File: config.mk
export PLATFORM = ihp-sg13g2
export DESIGN_NAME = if_fetch_unit
export DESIGN_NICKNAME = d
export VERILOG_FILES = /design/src/rtl/if_fetch_unit.sv
export SDC_FILE = /design/constraint.sdc
export NUM_CORES = 1
export LEC_CHECK = 0
export BUFFER_PORTS_ARGS = -buffer_cell sg13g2_buf_2
export CAP_MARGIN = 20
export CORE_MARGIN = 20
export CORE_UTILIZATION = 55
export DETAILED_ROUTE_END_ITERATION = 10
export PLACE_DENSITY = 0.84
export REMOVE_ABC_BUFFERS = 1
export SLEW_MARGIN = 20
export SYNTH_ARGS = -nofsm -noshare
export SYNTH_HDL_FRONTEND = slang
export SYNTH_SLANG_ARGS = --single-unit
File: constraint.sdc
create_clock -name clk -period 3.8 [get_ports clk]
set_input_delay 0 -clock clk [delete_from_list [all_inputs] [get_ports clk]]
set_output_delay 0 -clock clk [all_outputs]
set_load 0.01 [all_outputs]
File: src/rtl/if_fetch_unit.sv
// if_fetch_unit: owns the PC, fetches words over req/gnt/rvalid and queues the
// returned instructions, in order, for the IF/ID buffer (sel/ins/pc_o).
module if_fetch_unit #(
   parameter logic [31:0] RESET_PC = 32'h0000_0000,
   parameter int          DEPTH    = 2
) (
   input  logic        clk,
   input  logic        rst_n,
   input  logic        stall,
   input  logic        redirect,
   input  logic [31:0] redirect_pc,
   output logic        imem_req,
   output logic [31:0] imem_addr,
   input  logic        imem_gnt,
   input  logic        imem_rvalid,
   input  logic [31:0] imem_rdata,
   output logic        sel,
   output logic [31:0] ins,
   output logic [31:0] pc_o
);
   localparam int CW = $clog2(DEPTH + 1);
   localparam int AW = $clog2(DEPTH);
   localparam int SW = CW + 2;
   logic [31:0]   pc_q, pc_d, rpc_q, rpc_d, last_q, last_d;
   logic [CW-1:0] outst_q, outst_d, disc_q, disc_d, cnt_q, cnt_d;
   logic [AW-1:0] rd_q, rd_d, wr_q, wr_d;
   logic [31:0]   instr_q [DEPTH], instr_d [DEPTH], qpc_q [DEPTH], qpc_d [DEPTH];
   logic [SW-1:0] used;
   logic          fire, drop, push, pop;
   function automatic logic [AW-1:0] inc(input logic [AW-1:0] p);
      return (p == AW'(DEPTH - 1)) ? '0 : p + 1'b1;
   endfunction
   // rpc tracks the PC of the next non-discarded response: after a redirect all
   // surviving responses belong to the sequential stream starting at the target.
   always_comb begin
      used      = SW'(cnt_q) + SW'(outst_q) + SW'(disc_q);
      imem_req  = rst_n && !redirect && (used < SW'(DEPTH));
      imem_addr = pc_q;
      sel       = cnt_q != '0;
      ins       = sel ? instr_q[rd_q] : '0;
      pc_o      = sel ? qpc_q[rd_q] : last_q;
      fire      = imem_req && imem_gnt;
      drop      = imem_rvalid && disc_q != '0;
      push      = imem_rvalid && disc_q == '0 && !redirect;
      pop       = sel && !stall && !redirect;
      last_d    = pc_o;
      instr_d   = instr_q;
      qpc_d     = qpc_q;
      pc_d      = fire ? pc_q + 32'd4 : pc_q;
      rpc_d     = push ? rpc_q + 32'd4 : rpc_q;
      outst_d   = outst_q + CW'(fire) - CW'(push);
      disc_d    = disc_q - CW'(drop);
      cnt_d     = cnt_q + CW'(push) - CW'(pop);
      rd_d      = pop ? inc(rd_q) : rd_q;
      wr_d      = push ? inc(wr_q) : wr_q;
      if (push) begin
         instr_d[wr_q] = imem_rdata;
         qpc_d[wr_q]   = rpc_q;
      end
      if (redirect) begin
         pc_d    = redirect_pc & ~32'h3;
         rpc_d   = pc_d;
         outst_d = '0;
         disc_d  = disc_q + outst_q - CW'(imem_rvalid);
         cnt_d   = '0;
         rd_d    = '0;
         wr_d    = '0;
      end
   end
   always_ff @(posedge clk or negedge rst_n) begin
      if (!rst_n) begin
         pc_q    <= RESET_PC;
         rpc_q   <= RESET_PC;
         last_q  <= RESET_PC;
         outst_q <= '0;
         disc_q  <= '0;
         cnt_q   <= '0;
         rd_q    <= '0;
         wr_q    <= '0;
         for (int i = 0; i < DEPTH; i++) begin
            instr_q[i] <= '0;
            qpc_q[i]   <= '0;
         end
      end else begin
         pc_q    <= pc_d;
         rpc_q   <= rpc_d;
         last_q  <= last_d;
         outst_q <= outst_d;
         disc_q  <= disc_d;
         cnt_q   <= cnt_d;
         rd_q    <= rd_d;
         wr_q    <= wr_d;
         instr_q <= instr_d;
         qpc_q   <= qpc_d;
      end
   end
endmodule
# Word-level counts from Yosys, hierarchy flattened
# Cells that the tools add are included.
# word_totals
ff_bits	232
latch_bits	0
ram_bits	0
romBits	0
input_bits	70
out_inout_bits	98
memories	0
# op_classes
add_sub_neg	13
multipliers	0
n_div	0
magnitude_cmp	4
n_eq_ne	0
n_shift	0
n_mux	25
bitwise	2
n_reduce_logical	17
# ops
operator	n
two-way mux 32 bit	13
bitwise mux 64 bit	2
adder 32 x 3 -> 32 bit (second input constant)	2
demux 32 bit (select 1 bit)	1
nonzero test 2 bit	5
logical AND 1 bit	9
subtractor 2 x 1 -> 2 bit	4
two-way mux 1 bit	6
two-way mux 2 bit	3
adder 2 x 1 -> 2 bit	2
adder 3 x 2 -> 4 bit	1
greater-or-equal comparator 2 bit (second input constant)	2
less-than comparator 4 x 2 -> 1 bit (second input constant)	1
inverter 1 -> 2 bit	2
adder 2 x 2 -> 3 bit	1
adder 1 bit (second input constant)	2
adder 2 bit	1
zero test 1 bit	2
zero test 2 bit	1
less-than comparator 2 x 1 -> 1 bit (second input constant)	1

# Depth between registers and ports, before layout
# Gate-level depths: netlist (run 1).
# logic_depth
word_depth	8
depth_mapped	9
depth_no_buf	5

# Worst setup path after synthesis (run 1)
# Ideal clock, no wire load.
# synth_timing
path_type	register to register
start	reg rpc_q[2]
end	reg rpc_q[29]
setup_ns	0.122
t_arrival_ns	1.215
setup_slack_ns	2.463
stages_incl_launch_ff	8
period_less_slack_ns	1.337
cell_sequence	dfrbpq_1 > buf_16 > nand4_1 > nor4_2 > buf_8 > nand4_1 > xnor2_1 > mux2_1
# synth_via
elab_chain_len	3
# synth_lines
item	line_no	source
from (decl)	24	logic [31:0] pc_q, pc_d, rpc_q, rpc_d, last_q, last_d;
from (signal assigned)	86	rpc_q <= rpc_d;
adder 32 x 3 -> 32 bit	50	rpc_d = push ? rpc_q + 32'd4 : rpc_q;
two-way mux 32 bit	50	
two-way mux 32 bit	60	if (redirect) begin
# No other way between the ends. The select of a mux whose other input is x is not followed.
# A chain may end at the register's enable or synchronous reset.

# Final worst setup path (run 1)
# layout_timing
start	reg rpc_q[2]
end	reg rpc_q[18]
# The elaborated chain is that of the path after synthesis.

==> results by group, run 1 <==
Detailed routing
  – # DRC: 0
  – Vias/cell: 6.334
  – Final wirelength: 39.78 mm
  – WL Metal3: 17.39 mm
  – Antenna-violating nets left: 0
  – Iteration-0 DRC Markers: 449
  – DR pass1 iterations: 4
  – DRT Metal2 WL: 21.52 mm
  – Metal4 routed WL: 863 µm
  – Drt wl/cell: 30.30 µm
  – Via count: 8,316

Place
  – HPWL after detailed placement: 29.07 mm
  – Input/output buffers: 163
  – Final GP Congestion: 0.5457
  – Dpl ws: 1.757 ns
  – Placed cell count: 1,212
  – Placement Cell Area: 21,310 µm²

Synth
  – #FFs+latches synth: 224
  – Post-synth top flop: dfrbpq_1
  – YS warnings: 1
  – Synthesized area: 19,830 µm²
  – Main combinational cell family by area after synthesis: simple AND/OR/NAND/NOR gates
  – Register area share after synthesis: 0.5534
  – Post-synthesis mux area share: 0.1363
  – Mapped Avg Cell Area: 19.48 µm²
  – Post-synthesis cell count: 1,018
  – Simple-Gate Fraction of Synth Area: 0.1513
  – Post-synthesis compound-gate area fraction: 0.07290
  – XOR/XNOR Fraction of Synth Area: 0.03367
  – Synth cell types: 33

Clock tree
  – Maximum clock insertion buffer count: 3
  – Worst-path clk slew: 0.03 ns
  – H-tree depth: 2
  – Clock Latency Late Sink: 0.30 ns
  – CTS resizes: 0
  – CTS root buffer: buf_8
  – Sink Count: 224
  – CTS tree: done
  – Number of CTS-inserted buffers: 33

Critical path
  – Flop-to-flop setup slack: 1.71 ns
  – Worst R2R End: rpc_q[18]$_DFFE_PN0P_
  – Critical path endpoint: rpc_q[18]$_DFFE_PN0P_
  – Critical path peak fanout: 8
  – Crit end category: flop
  – Startpoint types: flop
  – Worst reg2reg path startpoint: rpc_q[2]$_DFFE_PN0P_
  – Crit Path Class: reg2reg
  – CP startpoint: rpc_q[2]$_DFFE_PN0P_
  – R2R depth: 8
  – Crit path DAT: 2.28 ns
  – Data required, critical path: 3.98 ns

Final layout
  – Area Overhead vs Synth: 20.05%
  – Share of layout cells above drive strength 1: 0.1569
  – Nets: 1,385
  – Most frequent cells in the layout: dfrbpq_1, buf_2, mux2_1, buf_1, nand2_1
  – Post-layout util: 0.6779
  – Finished Layout Cells: 1,313
  – ANT cells: 0
  – Commonest non-fill, non-tap cell in the layout: dfrbpq_1
  – Final instance area: 23,800 µm²

STA
  – Peak Freq: 477.5 MHz
  – Fin Hold WS: 0.03214 ns
  – Setup WS post-layout: 1.706 ns
  – Final Hold Violating Endpoints: 0
  – Fin crit period: 2.094 ns
  – Worst-margin pin slew: 0.5865 ns
  – Period utilization: 0.5512
  – Final number of setup-violating endpoints: 0
  – Slew Limit Fails: 0
  – RSZ-0062 raised after global routing: no
  – Setup TNS: 0 ns
  – Worst relative slew slack: 0.7661
  – Max-fanout violation count: 0
  – Skew final: 0.007459 ns

Job
  – Max_cap viols: 0

Floorplanning
  – Die height: 229.9 µm
  – Die area: 52,840 µm²
  – Num rows: 49
  – Core area: 35,120 µm²
  – Initial core utilization: 0.5647
  – I/O pin cnt: 168
  – Tap Cells: 0
  – Die width: 229.9 µm

Global routing
  – Vias in the first global route: 8,687
  – Initial antenna violation count: 0
  – GRT Total Usage: 0.09759
  – Global-route wire length before repair: 60.80 mm
  – Largest net degree at the start of global routing: 9
  – Total gr overflow: 0

Pwr
  – Peak supply drop: 4608 µV
  – Pwr dens: 337.8 nW/µm²
  – Total power: 8.042 mW
  – Leakage power total: 907.6 nW

Outcome
  – Outcome: finished clean

Worst hold path
  – Hold Path Class: in2reg
-- flip-flops by register name, indices dropped and copies added, names as in the netlist --
register   flops
instr_q       64
cnt_q          2
imem_addr     30
rpc_q         30
rd_q           1
qpc_q         60
wr_q           1
disc_q         2
last_q        32
outst_q        2
-- layer usage --
metal | part of all wire | track usage
Metal5 | 0 | 0
Metal4 | 0.022 | 0.0006678
Metal3 | 0.44 | 0.1497
Metal2 | 0.54 | 0.2508
-- layout make-up --
type	count	area, µm²
Clock buffer	33	1388
Inverter	22	119.8
Multi-Input combinational cell	677	7816
Timing Repair Buffer	355	3493
Tie cell	2	14.52
Fill cell	1481	11310
Sequential cell	224	10970
-- report_power, final --
part	switching (mW)	internal, mW
clock network	0.656	1.16
registers	0.311	4.34
logic	0.741	0.835
-- how the worst min path moves through the flow --
stage                    from                       end  slack (ns)  cells past startpoint
6_report             imem_gnt  imem_addr[5]$_DFFE_PN0P_        0.03                      4
3_5_place_dp   redirect_pc[3]      rpc_q[3]$_DFFE_PN0P_        0.18                      3
3_3_place_gp   redirect_pc[3]      rpc_q[3]$_DFFE_PN0P_        0.17                      3
4_1_cts              imem_gnt  imem_addr[5]$_DFFE_PN0P_        0.01                      4
2_1_floorplan        redirect        cnt_q[0]$_DFF_PN0_        0.06                      1
5_1_grt              imem_gnt  imem_addr[5]$_DFFE_PN0P_        0.04                      4
-- timing repair --
action / in CTS / in global routing
hold buffers: 68 / 0
hold endpoints to repair: 131 / 0
setup buffers: 0 / 0
-- critical path, stage by stage, from the launching register on --
cell	delay [ns]
dfrbpq_1	0.25
nand4_1	0.22
nor4_2	0.21
buf_1	0.24
buf_1	0.23
nand4_1	0.21
xor2_1	0.14
o21ai_1	0.10
dlygate4sd3_1	0.39
-- cells in the mapped netlist, types with 5 or more instances --
cell | instances | share of area
a21o_1 | 5 | 0.0032
a21oi_1 | 71 | 0.032
a22oi_1 | 12 | 0.0066
and2_1 | 9 | 0.0041
and3_1 | 7 | 0.0045
and4_1 | 6 | 0.0044
buf_1 | 60 | 0.022
buf_2 | 22 | 0.010
buf_8 | 8 | 0.0095
dfrbpq_1 | 224 | 0.55
inv_1 | 22 | 0.0060
mux2_1 | 149 | 0.14
nand2_1 | 101 | 0.037
nand2b_1 | 36 | 0.016
nand3_1 | 34 | 0.016
nand4_1 | 41 | 0.023
nor2_1 | 21 | 0.0077
nor2b_1 | 36 | 0.016
nor3_1 | 12 | 0.0055
nor4_1 | 5 | 0.0027
nor4_2 | 5 | 0.0055
o21ai_1 | 67 | 0.031
xnor2_1 | 30 | 0.022
xor2_1 | 16 | 0.012
-- kinds of logic after synthesis --
logic type,count (synthesis)
buffers and inverters,116
flip-flops,224
AND/OR/NAND/NOR,327
XOR/XNOR,46
AO/OA/AOI/OAI,155
other,1
multiplexers,149
(Power assumes the default switching activity.)
==> run 2: changes to the inputs <==
--- a/config.mk
+++ b/config.mk
@@ -8,9 +8,9 @@
 export BUFFER_PORTS_ARGS = -buffer_cell sg13g2_buf_2
 export CAP_MARGIN = 20
 export CORE_MARGIN = 20
-export CORE_UTILIZATION = 55
+export CORE_UTILIZATION = 52
 export DETAILED_ROUTE_END_ITERATION = 10
-export PLACE_DENSITY = 0.84
+export PLACE_DENSITY = 0.83
 export REMOVE_ABC_BUFFERS = 1
 export SLEW_MARGIN = 20
 export SYNTH_ARGS = -nofsm -noshare
==> constraint.sdc (replaced) <==
create_clock -name clk -period 1.89 [get_ports clk]
set_input_delay 0 -clock clk [delete_from_list [all_inputs] [get_ports clk]]
set_output_delay 0 -clock clk [all_outputs]
set_load 0.01 [all_outputs]
==> results by group, run 2 (synthesized netlist as in run 1, its figures left out) <==
Outcome
  – Outcome: finished clean

STA
  – Fin Hold WS: 0.06792 ns (+0.03577 ns)
  – Worst-margin pin slew: 0.4044 ns (-0.1822 ns)
  – Skew final: 0.004936 ns (-0.002523 ns)
  – Slew Limit Fails: 0 (unchanged)
  – Final Hold Violating Endpoints: 0 (unchanged)
  – Final number of setup-violating endpoints: 0 (unchanged)
  – Fin crit period: 1.624 ns
  – RSZ-0062 raised after global routing: no
  – Peak Freq: 615.6 MHz
  – Period utilization: 0.8594
  – Setup WS post-layout: 0.2657 ns (-1.440 ns)
  – Max-fanout violation count: 0 (unchanged)
  – Worst relative slew slack: 0.8387 (+0.07265)

Final layout
  – Filler instances: 1,656 (+12%)
  – Commonest non-fill, non-tap cell in the layout: dfrbpq_1
  – Most frequent cells in the layout: dfrbpq_1, buf_2, mux2_1, buf_1, nand2_1
  – Biggest regs: instr_q: 64 flops, qpc_q: 60 flops, last_q: 32 flops
  – Finished Layout Cells: 1,331 (+1.4%)
  – Nets: 1,403 (+1.3%)
  – Share of layout cells above drive strength 1: 0.1683 (+0.01140)
  – Reg with most FFs: instr_q
  – Post-layout util: 0.6524 (-0.02545)
  – Max reg flops: 64 (unchanged)
  – Area Overhead vs Synth: 21.18%
  – ANT cells: 0 (unchanged)

Critical path
  – Startpoint types: flop
  – Slowest CP cell: nor2_1
  – Crit path DAT: 1.62 ns (-0.66 ns)
  – Crit path max-delay family: buffers and inverters
  – Worst path most repeated cell: buf_1
  – Critical path peak fanout: 8 (unchanged)
  – CP peak stage delay: 0.34 ns (-0.05 ns)
  – Data required, critical path: 1.89 ns (-2.09 ns)
  – Crit Path Class: reg2out
  – CP bufs+invs: 4 (+1)
  – Crit end category: output pin
  – CP Cell Sequence: nor2_1, buf_8, buf_1, buf_1, nand2_1, o21ai_1, buf_2

Detailed routing
  – Vias/cell: 6.311 (-0.36%)
  – Iteration-0 DRC Markers: 498 (+11%)
  – Drt wl/cell: 29.88 µm (-1.4%)
  – Antenna-violating nets left: 0 (unchanged)
  – Via count: 8,400 (+1.0%)
  – # DRC: 0 (unchanged)
  – DR pass1 iterations: 5 (+1)
  – Final wirelength: 39.77 mm (about the same)

Place
  – Placed cell count: 1,232 (+1.7%)
  – Dpl ws: 0.2742 ns (-1.483 ns)
  – Final GP Congestion: 0.5452 (about the same)
  – Input/output buffers: 163 (unchanged)
  – HPWL after detailed placement: 29.24 mm (+0.58%)

Clock tree
  – CTS tree: done
  – H-tree depth: 2 (unchanged)
  – CTS resizes: 0 (unchanged)
  – Maximum clock insertion buffer count: 3 (unchanged)
  – Post-CTS setup buffers: 0 (unchanged)
  – Clock Latency Late Sink: 0.30 ns (about the same)
  – Number of CTS-inserted buffers: 33 (unchanged)
  – CTS root buffer: buf_8
  – Worst-path clk slew: 0.03 ns (about the same)
  – Sink Count: 224 (unchanged)

Floorplanning
  – Num rows: 50 (+2.0%)
  – Die height: 235.3 µm (+2.3%)
  – Die area: 55,360 µm² (+4.8%)
  – Tap Cells: 0 (unchanged)
  – Initial core utilization: 0.5384 (-0.02629)
  – I/O pin cnt: 168 (unchanged)
  – Die width: 235.3 µm (+2.3%)
  – Core area: 36,830 µm² (+4.9%)

Worst hold path
  – Hold Path Class: in2reg

Global routing
  – Total gr overflow: 0 (unchanged)
  – Vias in the first global route: 8,662 (-0.29%)
  – GRT Total Usage: 0.09298 (-0.004602)
  – Initial antenna violation count: 0 (unchanged)
  – Largest net degree at the start of global routing: 9 (unchanged)
  – Global-route wire length before repair: 60.77 mm (about the same)

Pwr
  – Peak supply drop: 14,060 µV (+210%)
  – Leakage power total: 997.2 nW (+9.9%)
  – Pwr dens: 674.3 nW/µm² (+100%)

Job
  – Max_cap viols: 0 (unchanged)
## run 2: changes by cell type in the layout (fill, tap and decap cells not counted)
cell           previous run  this run
buf_8                     5         9
dlygate4sd3_1            68        66
buf_2                   165       175
buf_4                     0         4
buf_1                   122       124
## run 2: report_power, final
group | internal (mW) | total [mW] | switching (mW)
registers | 8.72 | 9.34 | 0.622
logic | 1.72 | 3.21 | 1.49
clock network | 2.33 | 3.65 | 1.31
total | 12.8 | 16.2 | 3.42
## run 2: worst min-delay path: stages
cell     delay, ns
buf_2         0.11
and4_1        0.10
a21oi_1       0.05
o21ai_1       0.06
## run 2: cell type report
cell class,instances,area [µm²],area share
Tie cell,2,14.52,0.0006040
Inverter,22,119.8,0.004983
Clock buffer,33,1388,0.05776
Timing Repair Buffer,373,3718,0.1547
Multi-Input combinational cell,677,7816,0.3253
Sequential cell,224,10970,0.4567
## run 2: what timing repair did
action	in CTS	in global routing
hold buffers	66	0
endpoints found under the hold margin	129	0
setup endpoints to repair	0	0
## run 2: final timing paths
check                      cells past startpoint                       end  slack (ns)                 start
min in group asynchronous                      2      last_q[12]$_DFF_PN0_        0.28                 rst_n
max in group asynchronous                      6   instr_q[54]$_DFFE_PN0P_        0.60                 rst_n
setup / recovery                               7                  pc_o[21]        0.27    cnt_q[0]$_DFF_PN0_
setup reg to reg                               7     rpc_q[16]$_DFFE_PN0P_        0.28  rpc_q[2]$_DFFE_PN0P_
hold reg to reg                                1       last_q[0]$_DFF_PN0_        0.27   last_q[0]$_DFF_PN0_
hold / removal                                 4  imem_addr[5]$_DFFE_PN0P_        0.07              imem_gnt
## run 2: per-stage QoR
step / setup TNS (ns) / power, mW / cell area, µm²
after floorplan: -199.00 / 11.37 / 18920
after global placement: 0 / 12.31 / 21560
after detailed placement: 0 / 12.47 / 21560
after CTS: 0 / 16.20 / 24030
after global routing: 0 / 16.82 / 24030
final: 0 / 16.20 / 24030
## run 2: routing by layer
layer | GRT usage | routed length (µm) | vias up
Metal5 | 0 | 0 | -
Metal2 | 0.2357 | 21240 | 3899
Metal1 | - | - | 4323
Metal4 | 0.001428 | 936 | 0
Metal3 | 0.1448 | 17600 | 178
